### src/rtl/Purple_Jade_pkg.sv
// Purple_Jade_pkg: shared widths, CDB broadcast type and reservation-station entry type.
package Purple_Jade_pkg;
  localparam int WIDTH_OP = 4;
  localparam int ROB_ENTRY = 16;
  localparam int NUM_PHYS_REG = 64;
  localparam int WORD_SIZE_P = 32;
  localparam int FLAG_W = 4;
  localparam int ALU_RS_ENTRIES = 4;
  localparam int ROB_W = $clog2(ROB_ENTRY);
  localparam int PREG_W = $clog2(NUM_PHYS_REG);
  typedef struct packed {
    logic valid;
    logic [PREG_W-1:0] dest;
    logic [FLAG_W-1:0] flags;
    logic [WORD_SIZE_P-1:0] result;
  } CDB_t;
  localparam int CDB_WIDTH = $bits(CDB_t);
  typedef struct packed {
    logic rdy;
    logic [PREG_W-1:0] tag;
    logic [WORD_SIZE_P-1:0] val;
  } rs_src_t;
  typedef struct packed {
    logic busy;
    logic [WIDTH_OP-1:0] opcode;
    logic w_v;
    logic [ROB_W-1:0] rob_dest;
    logic [PREG_W-1:0] reg_dest;
    rs_src_t src1;
    rs_src_t src2;
  } rs_entry_t;
  function automatic rs_src_t wake(rs_src_t s, CDB_t c);
    rs_src_t w;
    w = s;
    if (!s.rdy && c.valid && c.dest == s.tag) begin
      w.rdy = 1'b1;
      w.val = c.result;
    end
    return w;
  endfunction
endpackage

### src/rtl/alu_rs_select.sv
// rs_select: one-hot grant over issuable slots, lowest index first, or the oldest
// slot by age when ALU_RS_OLDEST_FIRST_EN is defined.
module rs_select #(
  parameter int ENTRIES = 4
) (
  input  logic [ENTRIES-1:0] req,
`ifdef ALU_RS_OLDEST_FIRST_EN
  input  logic [ENTRIES-1:0][$clog2(ENTRIES)-1:0] age,
`endif
  output logic [ENTRIES-1:0] gnt,
  output logic gnt_v
);
`ifdef ALU_RS_OLDEST_FIRST_EN
  logic [$clog2(ENTRIES)-1:0] best;
  always_comb begin
    gnt = '0;
    best = '0;
    for (int i = 0; i < ENTRIES; i++)
      if (req[i] && (gnt == '0 || age[i] > best)) begin
        gnt = '0;
        gnt[i] = 1'b1;
        best = age[i];
      end
  end
`else
  assign gnt = req & (-req);
`endif
  assign gnt_v = |req;
endmodule

### src/rtl/alu_rs.sv
// alu_rs: ALU reservation station with CDB wakeup and one registered issue per cycle.
// Define ALU_RS_OLDEST_FIRST_EN to issue the oldest ready slot instead of the lowest index.
module alu_rs
  import Purple_Jade_pkg::*;
#(
  parameter int ENTRIES = ALU_RS_ENTRIES
) (
  input  logic clk_i,
  input  logic reset_i,
  input  logic flush_i,
  input  logic disp_v_i,
  output logic disp_ready_o,
  input  logic [WIDTH_OP-1:0] disp_opcode_i,
  input  logic disp_w_v_i,
  input  logic [ROB_W-1:0] disp_rob_dest_i,
  input  logic [PREG_W-1:0] disp_reg_dest_i,
  input  logic disp_src1_rdy_i,
  input  logic [PREG_W-1:0] disp_src1_tag_i,
  input  logic [WORD_SIZE_P-1:0] disp_src1_val_i,
  input  logic disp_src2_rdy_i,
  input  logic [PREG_W-1:0] disp_src2_tag_i,
  input  logic [WORD_SIZE_P-1:0] disp_src2_val_i,
  input  CDB_t cdb_i,
  output logic exe_v_o,
  output logic w_v_o,
  output logic [WIDTH_OP-1:0] opcode_o,
  output logic [WORD_SIZE_P-1:0] operand1_o,
  output logic [WORD_SIZE_P-1:0] operand2_o,
  output logic [ROB_W-1:0] rob_dest_o,
  output logic [PREG_W-1:0] reg_dest_o
);
  rs_entry_t rs_q [ENTRIES];
  rs_entry_t din;
  logic [ENTRIES-1:0] req, gnt, free, fsel;
  logic gnt_v, disp_fire;
  for (genvar g = 0; g < ENTRIES; g++) begin : g_slot
    assign req[g] = rs_q[g].busy & rs_q[g].src1.rdy & rs_q[g].src2.rdy;
    assign free[g] = ~rs_q[g].busy | gnt[g];
  end
  assign fsel = free & (-free);
  assign disp_ready_o = |free;
  assign disp_fire = disp_v_i & disp_ready_o & ~flush_i;
  // dispatch operands see the concurrent CDB so a just-produced value is not missed
  assign din = '{busy: 1'b1, opcode: disp_opcode_i, w_v: disp_w_v_i,
                 rob_dest: disp_rob_dest_i, reg_dest: disp_reg_dest_i,
                 src1: wake(rs_src_t'{disp_src1_rdy_i, disp_src1_tag_i, disp_src1_val_i}, cdb_i),
                 src2: wake(rs_src_t'{disp_src2_rdy_i, disp_src2_tag_i, disp_src2_val_i}, cdb_i)};
`ifdef ALU_RS_OLDEST_FIRST_EN
  localparam int AW = $clog2(ENTRIES);
  logic [ENTRIES-1:0][AW-1:0] age_q;
  logic [AW-1:0] gage;
  logic [ENTRIES-1:0] pass;
  always_comb begin
    gage = '0;
    for (int i = 0; i < ENTRIES; i++) if (gnt[i]) gage = age_q[i];
  end
  // a busy slot's age counts busy slots younger than it, so ages stay distinct
  for (genvar g = 0; g < ENTRIES; g++) begin : g_age
    assign pass[g] = gnt_v & (age_q[g] > gage);
  end
  always_ff @(posedge clk_i)
    if (reset_i) age_q <= '0;
    else
      for (int i = 0; i < ENTRIES; i++)
        if (disp_fire && fsel[i]) age_q[i] <= '0;
        else if (disp_fire && !pass[i]) age_q[i] <= age_q[i] + AW'(1);
        else if (!disp_fire && pass[i]) age_q[i] <= age_q[i] - AW'(1);
  rs_select #(.ENTRIES(ENTRIES)) u_sel (.req(req), .age(age_q), .gnt(gnt), .gnt_v(gnt_v));
`else
  rs_select #(.ENTRIES(ENTRIES)) u_sel (.req(req), .gnt(gnt), .gnt_v(gnt_v));
`endif
  always_ff @(posedge clk_i) begin
    if (reset_i) begin
      for (int i = 0; i < ENTRIES; i++) rs_q[i].busy <= 1'b0;
      exe_v_o <= 1'b0;
      w_v_o <= 1'b0;
      opcode_o <= '0;
      operand1_o <= '0;
      operand2_o <= '0;
      rob_dest_o <= '0;
      reg_dest_o <= '0;
    end else if (flush_i) begin
      for (int i = 0; i < ENTRIES; i++) rs_q[i].busy <= 1'b0;
      exe_v_o <= 1'b0;
    end else begin
      exe_v_o <= gnt_v;
      for (int i = 0; i < ENTRIES; i++) begin
        rs_q[i].src1 <= wake(rs_q[i].src1, cdb_i);
        rs_q[i].src2 <= wake(rs_q[i].src2, cdb_i);
        if (gnt[i]) begin
          rs_q[i].busy <= 1'b0;
          w_v_o <= rs_q[i].w_v;
          opcode_o <= rs_q[i].opcode;
          operand1_o <= rs_q[i].src1.val;
          operand2_o <= rs_q[i].src2.val;
          rob_dest_o <= rs_q[i].rob_dest;
          reg_dest_o <= rs_q[i].reg_dest;
        end
        if (disp_fire && fsel[i]) rs_q[i] <= din;
      end
    end
  end
endmodule
### config.mk
export PLATFORM = asap7
export DESIGN_NAME = alu_rs
export DESIGN_NICKNAME = d
export VERILOG_FILES = /design/src/rtl/Purple_Jade_pkg.sv /design/src/rtl/alu_rs_select.sv /design/src/rtl/alu_rs.sv
export SDC_FILE = /design/constraint.sdc
export NUM_CORES = 1
export LEC_CHECK = 0
export ABC_AREA = 0
export BUFFER_PORTS_ARGS = -buffer_cell BUFx2_ASAP7_75t_R
export CELL_PAD_IN_SITES_DETAIL_PLACEMENT = 1
export CELL_PAD_IN_SITES_GLOBAL_PLACEMENT = 1
export CORE_ASPECT_RATIO = 0.7
export CORE_MARGIN = 1
export CORE_UTILIZATION = 49
export CORNER = TC
export CTS_CLUSTER_DIAMETER = 5
export DETAILED_ROUTE_END_ITERATION = 16
export PLACE_DENSITY = 0.82
export SYNTH_ARGS = -nofsm -noshare
export SYNTH_HDL_FRONTEND = slang
export SYNTH_SLANG_ARGS = --single-unit
### constraint.sdc
# times in ps, capacitances in fF
create_clock -name clk_i -period 365 [get_ports clk_i]
set_input_delay 54.75 -clock clk_i [delete_from_list [all_inputs] [get_ports clk_i]]
set_output_delay 54.75 -clock clk_i [all_outputs]
set_load 0.5 [all_outputs]
==> flow_metrics.tcl, run 1 <==
set metrics [dict create \
    ys_seq_area_frac 0.3589 \
    clk_latency_ps 109 \
    fp.dieArea_um2 871.9 \
    nFillCells 5054 \
    gp_congestion 0.5894 \
    post_synth.cell_area_avg_um2 0.1310 \
    crit_path_cell_trace "OR3x1 -> AO31x2 -> OR5x1 -> BUFx3" \
    grt_pass1_wl_um 17490 \
    finalMaxSlewViolations 0 \
    rsz0062_at_grt "yes" \
    die_w_um 34.87 \
    holdCritPathClass "input port to flop" \
    routed_wl_um 12670 \
    combPwrFrac 0.130 \
    p_int_mw 3.393 \
    yosysTopAreaCell "DFFHQNx1" \
    cts.sinks 456 \
    place_hpwl_um 7492 \
    dr.pass1.iters 5 \
    cts_buffers 57 \
    swShare 0.2671 \
    synth.distinct_cells 37 \
    period_share 1.064 \
    p_per_area_mw_per_mm2 10640 \
    total_power_mw 4.630 \
    min-delay-start "disp_rob_dest_i[3]" \
    regArea_um2 133.0 \
    path_max_fanout 4 \
    drive_above_1_share 0.3227 \
    drcViolationCount 0 \
    critPathLaunch "rs_q[2][77]" \
    die_y_um 25.01 \
    violations "setup timing" \
    setup_violations 140 \
    wl_per_cell_um 3.688 \
    place_worst_setup_slack_ps 1.829 \
    worst_slack_ps -23.51 \
    p_seq_frac 0.389 \
    clock-root-buffer "BUFx8" \
    ir_worst_vdd_v 0.005599 \
    start_kind "flop" \
    clock_path_buffers 3 \
    num_rows 84 \
    worst_pin_slew_ps 211.5 \
    r2r-start "rs_q[0][38]" \
    syn-num-nets 2968 \
    place_inst 3097 \
    crit_family "simple AND/OR/NAND/NOR gates" \
    multi_input_area_um2 203.1 \
    maxSlewHeadroom 0.3392 \
    grt_overflow 0 \
    htreeDepth 2 \
    grt_max_degree 62 \
    r2r_slack_ps -19 \
    p_leak_nw 438.7 \
    final_cell_count_no_fill 3434 \
    p_clk_frac 0.480 \
    synth_ff_type "DFFHQNx1" \
    synth.most_common_cell "DFFHQNx1" \
    cts_tree "built" \
    cp.required_ps 310 \
    coreArea_um2 744.6 \
    ios 221 \
    yosys-top-cells-count "DFFHQNx1 (456), INVx1 (272), AO21x1 (268)" \
    fin_skew_ps 13.50 \
    num_vias 31950 \
    syn-cell-area_um2 370.5 \
    finalNetCount 3314 \
    grt_pass1_vias 28910 \
    cp.arrival_ps 334 \
    drtAntennaViolNets 0 \
    yosys-top-cells-area "DFFHQNx1 (36%), AO221x1 (7.8%), AOI22x1 (6.5%)" \
    avgViaCountPerCell 9.303 \
    worst-path-buf-inv 1 \
    start_util 0.4976 \
    antenna_cells 0 \
    clkTransAtPathRegs_ps 15 \
    drv_cap 0 \
    final_hold_viol_count 0 \
    p_sw_mw 1.237 \
    numPortBuffers 216 \
    grt_usage 0.1616 \
    synthCells 2828 \
    synth_top_area_frac 0.3589 \
    crit_type "flop to output pin" \
    drt_iter0_markers 924 \
    ys_async_sr_fraction 0 \
    yosys_warnings 1 \
    outcome "finished with violations" \
    slowest_stage "DFFHQNx2" \
    synthToLayoutAreaGrowth_pct 17.46 \
    synth-seq-cells 456 \
    critical-path-max-stage-delay_ps 75 \
    period_needed_ps 388.5 \
    clock.fmax_mhz 2574 \
    endpoint_kind "output pin" \
]
==> layer usage <==
metal / share of wire / routed length [um] / global-route usage
M4: 0.18 / 2287 / 0.07496
M7: 0 / 0 / 0
M2: 0.32 / 4104 / 0.3592
M6: 0.00032 / 4 / 0
M3: 0.47 / 5911 / 0.3237
M5: 0.028 / 357 / 0.02879
==> power groups by stage <==
stage          clock network, mW  registers, mW  logic [mW]
4_1_cts                     2.21           1.80       0.580
3_3_place_gp                   0           1.83       0.532
2_1_floorplan                  0           1.83       0.422
3_5_place_dp                   0           1.84       0.541
6_report                    2.22           1.80       0.604
5_1_grt                     2.27           1.81       0.623
==> final cells by class <==
type	instances	area share
Inverter	272	0.02734
Tap cell	211	0.01414
Sequential cell	456	0.3056
Multi-Input combinational cell	1818	0.4667
Timing Repair Buffer	569	0.1193
Clock inverter	33	0.01491
Clock buffer	75	0.05206
==> cells by family after synthesis <==
| family | share of synthesized area |
|---|---|
| AO/OA/AOI/OAI | 0.3629 |
| XOR/XNOR | 0.02554 |
| buffers and inverters | 0.09475 |
| flip-flops | 0.3589 |
| AND/OR/NAND/NOR | 0.1579 |
==> worst reg2reg max path, stage delays in order (launching register included) <==
cell and delay, ps:
DFFHQNx1 67, OR3x2 46, BUFx6f 22, BUFx3 21, NAND2x1 17, BUFx10 28, AO221x1 114, AO221x1 36
AOI21x1 13
==> per-stage QoR <==
stage / util / cell area (um2) / TNS, ps / hold WS [ps]
after floorplan: - / 370.5 / 0 / 50.06
after global placement: 0.5167 / 384.8 / 0 / 51.02
after detailed placement: 0.5167 / 384.8 / 0 / 51.75
after CTS: 0.5762 / 429.1 / -20.70 / 0.2754
after global routing: 0.5845 / 435.2 / -987.2 / -0.7521
final: 0.5845 / 435.2 / -962.4 / 5.417
==> final timing paths <==
path | to | depth (start not counted)
min | rs_q[2][87] | 4
max reg2reg | operand1_o[6] | 8
min reg2reg | rs_q[1][48] | 1
max | disp_ready_o | 4
==> timing repair <==
action	4_1_cts	5_1_grt
setup endpoints to repair	3	134
setup buffers	7	13
pin swaps	4	14
resized for setup	11	69
hold buffers	195	2
endpoints found under the hold margin	302	2
cloned	0	12
==> state kept, by name, indices dropped and copies added, names as in the netlist <==
name and flops:
rs_q 376, reg_dest_o 6, exe_v_o 1, operand2_o 32, rob_dest_o 4, w_v_o 1
operand1_o 32, opcode_o 4
==> layout by cell type, fill, tap and decap left out, types with 66 or more instances in the layout <==
cell / n
AND3x1: 139
AO21x1: 266
AO221x1: 195
AOI21x1: 206
AOI22x1: 165
BUFx2: 413
BUFx3: 70
DFFHQNx1: 455
INVx1: 272
NAND2x1: 123
NOR2x1: 125
OA211x2: 176
OAI21x1: 66
OR3x1: 110
(Power assumes the default switching activity.)
==> run 2, diff against run 1 <==
==> constraint.sdc (replaced) <==
# times in ps, capacitances in fF
create_clock -name clk_i -period 392 [get_ports clk_i]
set_input_delay 58.8 -clock clk_i [delete_from_list [all_inputs] [get_ports clk_i]]
set_output_delay 58.8 -clock clk_i [all_outputs]
set_load 0.5 [all_outputs]
==> flow_metrics.tcl, run 2 (synthesized netlist as in run 1, its figures left out) <==
set metrics [dict create \
    layout_commonest_cell "DFFHQNx1" \
    min-delay-start "disp_src2_tag_i[2]" \
    holdCritPathClass "input port to flop" \
    cts.sinks 456 \
    finalNetCount 3270 \
    grt_pass1_vias 28660 \
    antenna_cells 0 \
    drive_above_1_share 0.3101 \
    num_rows 84 \
    period_needed_ps 391.5 \
    p_per_area_mw_per_mm2 9653 \
    period_share 0.9987 \
    largest_reg_flops 376 \
    setup_tns_ps 0 \
    coreArea_um2 744.6 \
    htreeDepth 2 \
    worst-path-stages 8 \
    wl_per_cell_um 3.547 \
    clkTransAtPathRegs_ps 15 \
    gp_congestion 0.5879 \
    routed_wl_um 12010 \
    cts_buffers 55 \
    path_max_fanout 69 \
    clk_latency_ps 106 \
    crit_type "flop to flop" \
    maxSlewHeadroom 0.3669 \
    fp.dieArea_um2 871.9 \
    cp.required_ps 471 \
    min_path_cells 3 \
    drt_iter0_markers 1074 \
    ios 221 \
    place_worst_setup_slack_ps 29.18 \
    reg_top3 "rs_q (376), operand1_o (32), operand2_o (32)" \
    die_w_um 34.87 \
    clock.fmax_mhz 2554 \
    grt_max_degree 82 \
    placed_area_um2 383.2 \
    regToRegEndpoint "operand1_o[17]" \
    r2r_slack_ps 0.5 \
    reg2reg_depth 8 \
    slowest_stage "DFFHQNx1" \
    crit_family "buffers and inverters" \
    clock_path_buffers 3 \
    cts_tree "built" \
    critical-path-max-stage-delay_ps 65 \
    final_hold_viol_count 0 \
    clock-root-buffer "BUFx8" \
    die_y_um 25.01 \
    drcViolationCount 0 \
    layout_common_cells "DFFHQNx1 (456), BUFx2 (408), INVx1 (272), AO21x1 (266), AOI21x1 (206)" \
    ir_worst_vdd_v 0.004758 \
    grt_usage 0.1607 \
    finalMaxSlewViolations 0 \
    drv_cap 0 \
    outcome "finished, final reports clean" \
    cp.arrival_ps 471 \
    start_util 0.4976 \
    regMostFlops "rs_q" \
    avgViaCountPerCell 9.326 \
    setup_violations 0 \
    synthToLayoutAreaGrowth_pct 14.46 \
    dr.pass1.iters 4 \
    grt_pass1_wl_um 17380 \
    num_vias 31590 \
    worst_pin_slew_ps 202.6 \
    crit_end "operand1_o[17]" \
    worst-path-buf-inv 3 \
    endpoint_kind "flop" \
    design_area_um2 424.1 \
    critPathLaunch "rs_q[0][38]" \
    numPortBuffers 216 \
    grt_overflow 0 \
    r2r-start "rs_q[0][38]" \
    start_kind "flop" \
    rsz0062_at_grt "yes" \
    drtAntennaViolNets 0 \
    fin_skew_ps 11.06 \
    p_leak_nw 414.6 \
    crit_path_cell_trace "OR3x1 -> BUFx3 -> BUFx6f -> BUFx6f -> AND3x1 -> AO221x1 -> AO221x1 -> AOI21x1" \
    place_hpwl_um 7468 \
    worst_slack_ps 0.5126 \
    post-route-util 0.5695 \
]
-- run 2: cell type report --
class	instances	area, um2
Clock buffer	69	19.65
Clock inverter	34	6.138
Fill cell	5052	320.5
Inverter	272	11.90
Multi-Input combinational cell	1818	202.5
Sequential cell	456	133.0
Tap cell	211	6.153
Timing Repair Buffer	527	44.73
-- run 2: worst min path at each step --
stage,to
floorplan,rs_q[1][30]
detailed placement,rs_q[1][18]
finish,rs_q[3][34]
global placement,rs_q[1][9]
global route,rs_q[0][34]
CTS,rs_q[1][14]
-- run 2: what timing repair did --
item	in CTS	in global routing
setup buffers	8	7
pin swaps	4	4
resized for setup	1	5
cloned	0	2
endpoints found under the hold margin	257	8
setup endpoints to repair	1	23
hold buffers	182	4
-- run 2: per-layer routing --
layer | routed length [um] | vias to the layer above | global-route usage
M5 | 355 | 6 | 0.03140
M7 | 1 | - | 0.0003893
M1 | - | 10810 | -
M2 | 4110 | 17460 | 0.3675
M3 | 5565 | 2954 | 0.3179
M6 | 8 | 2 | 0
M4 | 1972 | 354 | 0.06589
-- run 2: stage by stage --
| stage | hold WS (ps) | power, mW | instances |
|---|---|---|---|
| after global placement | 51.05 | 2.200 | 3082 |
| after CTS | 0.1109 | 4.071 | 3375 |
| after global routing | 1.926 | 4.164 | 3387 |
| final | 6.131 | 4.094 | 3387 |
| after floorplan | 50.06 | 2.095 | 2828 |
| after detailed placement | 51.67 | 2.213 | 3082 |
-- run 2: worst reg2reg max path, delay by kind of cell, from the launching register on --
kind | cells | stage delay [ps]
AOI/OAI and AO/OA | 3 | 84
buffers and inverters | 3 | 88
DFF | 1 | 65
and+or+nand+nor | 2 | 129
-- run 2: report_power, final --
part           switching, mW  internal (mW)
combinational          0.274          0.271
sequential            0.0868           1.59
clock                  0.752           1.12
==> run 3, diff against run 2 <==
--- a/config.mk
+++ b/config.mk
@@ -11,11 +11,13 @@
 export CELL_PAD_IN_SITES_GLOBAL_PLACEMENT = 1
 export CORE_ASPECT_RATIO = 0.7
 export CORE_MARGIN = 1
-export CORE_UTILIZATION = 49
+export CORE_UTILIZATION = 48
 export CORNER = TC
 export CTS_CLUSTER_DIAMETER = 5
 export DETAILED_ROUTE_END_ITERATION = 16
-export PLACE_DENSITY = 0.82
+export PLACE_DENSITY = 0.81
 export SYNTH_ARGS = -nofsm -noshare
 export SYNTH_HDL_FRONTEND = slang
+export SYNTH_HIERARCHICAL = 1
+export SYNTH_MINIMUM_KEEP_SIZE = 0
 export SYNTH_SLANG_ARGS = --single-unit
==> flow_metrics.tcl, run 3 <==
set metrics [dict create \
    holdCritPathClass "input port to flop" \
    drt_iter0_markers 820 \
    ys_async_sr_fraction 0 \
    regMostFlops "rs_q" \
    combPwrFrac 0.168 \
    layout_commonest_cell "DFFHQNx1" \
    cts_buffers 52 \
    die_y_um 24.68 \
    outcome "finished with violations" \
    period_needed_ps 428.6 \
    hold_slack_ps 5.387 \
    r2r-start "rs_q[0][38]" \
    drtAntennaViolNets 0 \
    critPathLaunch "rs_q[0][38]" \
    clock_path_buffers 3 \
    p_int_mw 3.377 \
    synth.distinct_cells 33 \
    start_kind "flop" \
    synth.most_common_cell "DFFHQNx1" \
    die_w_um 34.40 \
    clk_latency_ps 104 \
    num_rows 83 \
    avgViaCountPerCell 8.678 \
    total_power_mw 4.525 \
    synth_top_area_frac 0.3770 \
    ir_worst_vdd_v 0.005956 \
    syn-cell-area_um2 352.7 \
    grt_overflow 0 \
    cts.sinks 456 \
    r2r_slack_ps -22 \
    fin_skew_ps 11.40 \
    yosys-top-cells-count "DFFHQNx1 (456), INVx1 (362), AO21x1 (341)" \
    wl_per_cell_um 3.225 \
    endpoint_kind "output pin" \
    setup_violations 76 \
    syn-num-nets 3028 \
    grt_max_degree 78 \
    crit_path_cell_trace "OR3x1 -> INVx2 -> INVx1 -> AND2x2 -> OR4x1 -> BUFx3 -> OR5x1 -> BUFx3" \
    p_leak_nw 421.3 \
    yosysTopAreaCell "DFFHQNx1" \
    period_share 1.093 \
    grt_pass1_vias 26710 \
    worst_pin_slew_ps 242.2 \
    gp_congestion 0.5750 \
    reg_top3 "rs_q (376), operand1_o (32), operand2_o (32)" \
    start_util 0.4866 \
    post-route-util 0.5656 \
    place_inst 3171 \
    routed_wl_um 10900 \
    finalNetCount 3269 \
    p_per_area_mw_per_mm2 11040 \
    ios 221 \
    clock-root-buffer "BUFx8" \
    final_cell_count_no_fill 3380 \
    crit_family "simple AND/OR/NAND/NOR gates" \
    setup_tns_ps -988.0 \
    num_vias 29330 \
    cts_tree "built" \
    finalMaxSlewViolations 0 \
    swShare 0.2536 \
    synthCells 2888 \
    yosys-top-cells-area "DFFHQNx1 (38%), OA21x2 (9.7%), AO21x1 (8.5%)" \
    numPortBuffers 216 \
    rsz0062_at_grt "yes" \
    grt_usage 0.1447 \
    cp.required_ps 333 \
    worst_slack_ps -36.56 \
    p_clk_frac 0.439 \
    fp.dieArea_um2 849.1 \
    place_hpwl_um 6826 \
    worst-path-buf-inv 4 \
    dr.pass1.iters 5 \
    ys_seq_area_frac 0.3770 \
    drcViolationCount 0 \
    htreeDepth 2 \
    synth-seq-cells 456 \
    crit_top_cell "BUFx3" \
    synthToLayoutAreaGrowth_pct 16.23 \
    violations "setup timing" \
    grt_pass1_wl_um 15500 \
    post_synth.cell_area_avg_um2 0.1221 \
    clock.fmax_mhz 2333 \
    p_seq_frac 0.394 \
    min-delay-start "disp_src1_tag_i[3]" \
    slowest_stage "DFFHQNx1" \
    drv_cap 0 \
    cp.arrival_ps 370 \
    final_hold_viol_count 0 \
    p_sw_mw 1.148 \
    antenna_cells 0 \
    nFillCells 4943 \
    crit_type "flop to output pin" \
    layout_common_cells "DFFHQNx1 (456), INVx1 (357), AO21x1 (341), OA21x2 (335), BUFx2 (294)" \
    path_max_fanout 4 \
    yosys_warnings 33 \
    critical-path-max-stage-delay_ps 54 \
    drive_above_1_share 0.4139 \
    largest_reg_flops 376 \
    clkTransAtPathRegs_ps 13 \
    maxSlewHeadroom 0.2430 \
    coreArea_um2 724.9 \
    synth_ff_type "DFFHQNx1" \
]
## run 3: cell count changes in the layout (fill, tap and decap cells not counted), moves of 72 or more
| cell | change |
|---|---|
| AND3x1 | -72 |
| AO21x1 | +75 |
| AO221x1 | -105 |
| AOI21x1 | -193 |
| AOI22x1 | -161 |
| BUFx2 | -114 |
| INVx1 | +85 |
| NAND2x1 | +152 |
| NOR2x1 | -79 |
| OA21x2 | +290 |
## run 3: layout make-up
| class | instances | area (um2) | share of cell area |
|---|---|---|---|
| Multi-Input combinational cell | 1799 | 184.3 | 0.4495 |
| Tap cell | 208 | 6.065 | 0.01479 |
| Clock buffer | 72 | 22.37 | 0.05455 |
| Clock inverter | 25 | 4.943 | 0.01206 |
| Sequential cell | 456 | 133.0 | 0.3243 |
| Inverter | 363 | 16.05 | 0.03915 |
| Timing Repair Buffer | 457 | 43.29 | 0.1056 |
## run 3: path summary, 6_finish.rpt
check | endpoint | cells past startpoint
max | disp_ready_o | 8
min | rs_q[3][74] | 3
max reg2reg | rs_q[2][64] | 12
min reg2reg | rs_q[0][63] | 2
## run 3: metrics by stage
step / instance area, um2 / setup slack, ps
2_1_floorplan: 353.1 / -5.495
3_3_place_gp: 370.0 / 9.011
3_5_place_dp: 370.0 / 9.229
4_1_cts: 404.2 / -39.22
5_1_grt: 410.0 / -49.61
6_report: 410.0 / -36.56
## run 3: kinds of logic after synthesis
kind of cell,Yosys count,synth area share
compound gates,1046,0.3171
buf+inv,633,0.1021
simple gates,694,0.1770
xor+xnor,59,0.02682
flops,456,0.3770
## run 3: per-layer routing
metal | track usage | wire (um) | vias to the layer above
M1 | - | - | 10420
M2 | 0.3476 | 3866 | 16270
M3 | 0.2924 | 5196 | 2348
M4 | 0.03674 | 1533 | 291
M5 | 0.02750 | 304 | 2
M6 | 0 | 1 | 0
M7 | 0 | 0 | -
## run 3: repair_timing
item	4_1_cts	5_1_grt
pin swaps	4	29
gates cloned	1	13
setup buffers	7	15
hold buffers	76	3
gates resized for setup	7	66
endpoints found under the hold margin	197	3
endpoints found under the setup margin	1	166
## run 3: power groups by stage
stage / Sequential (mW) / Clock, mW / Combinational [mW]
2_1_floorplan: 1.81 / 0 / 0.607
3_3_place_gp: 1.81 / 0 / 0.711
3_5_place_dp: 1.82 / 0 / 0.726
4_1_cts: 1.78 / 1.98 / 0.748
5_1_grt: 1.79 / 2.04 / 0.788
6_report: 1.78 / 1.98 / 0.758
## run 3: worst reg2reg max path, delay by kind of cell (launching register included)
kind / cells / stage delay [ps]
DFF: 1 / 54
and+or+nand+nor: 4 / 138
AOI/OAI and AO/OA: 2 / 82
buffers and inverters: 6 / 120
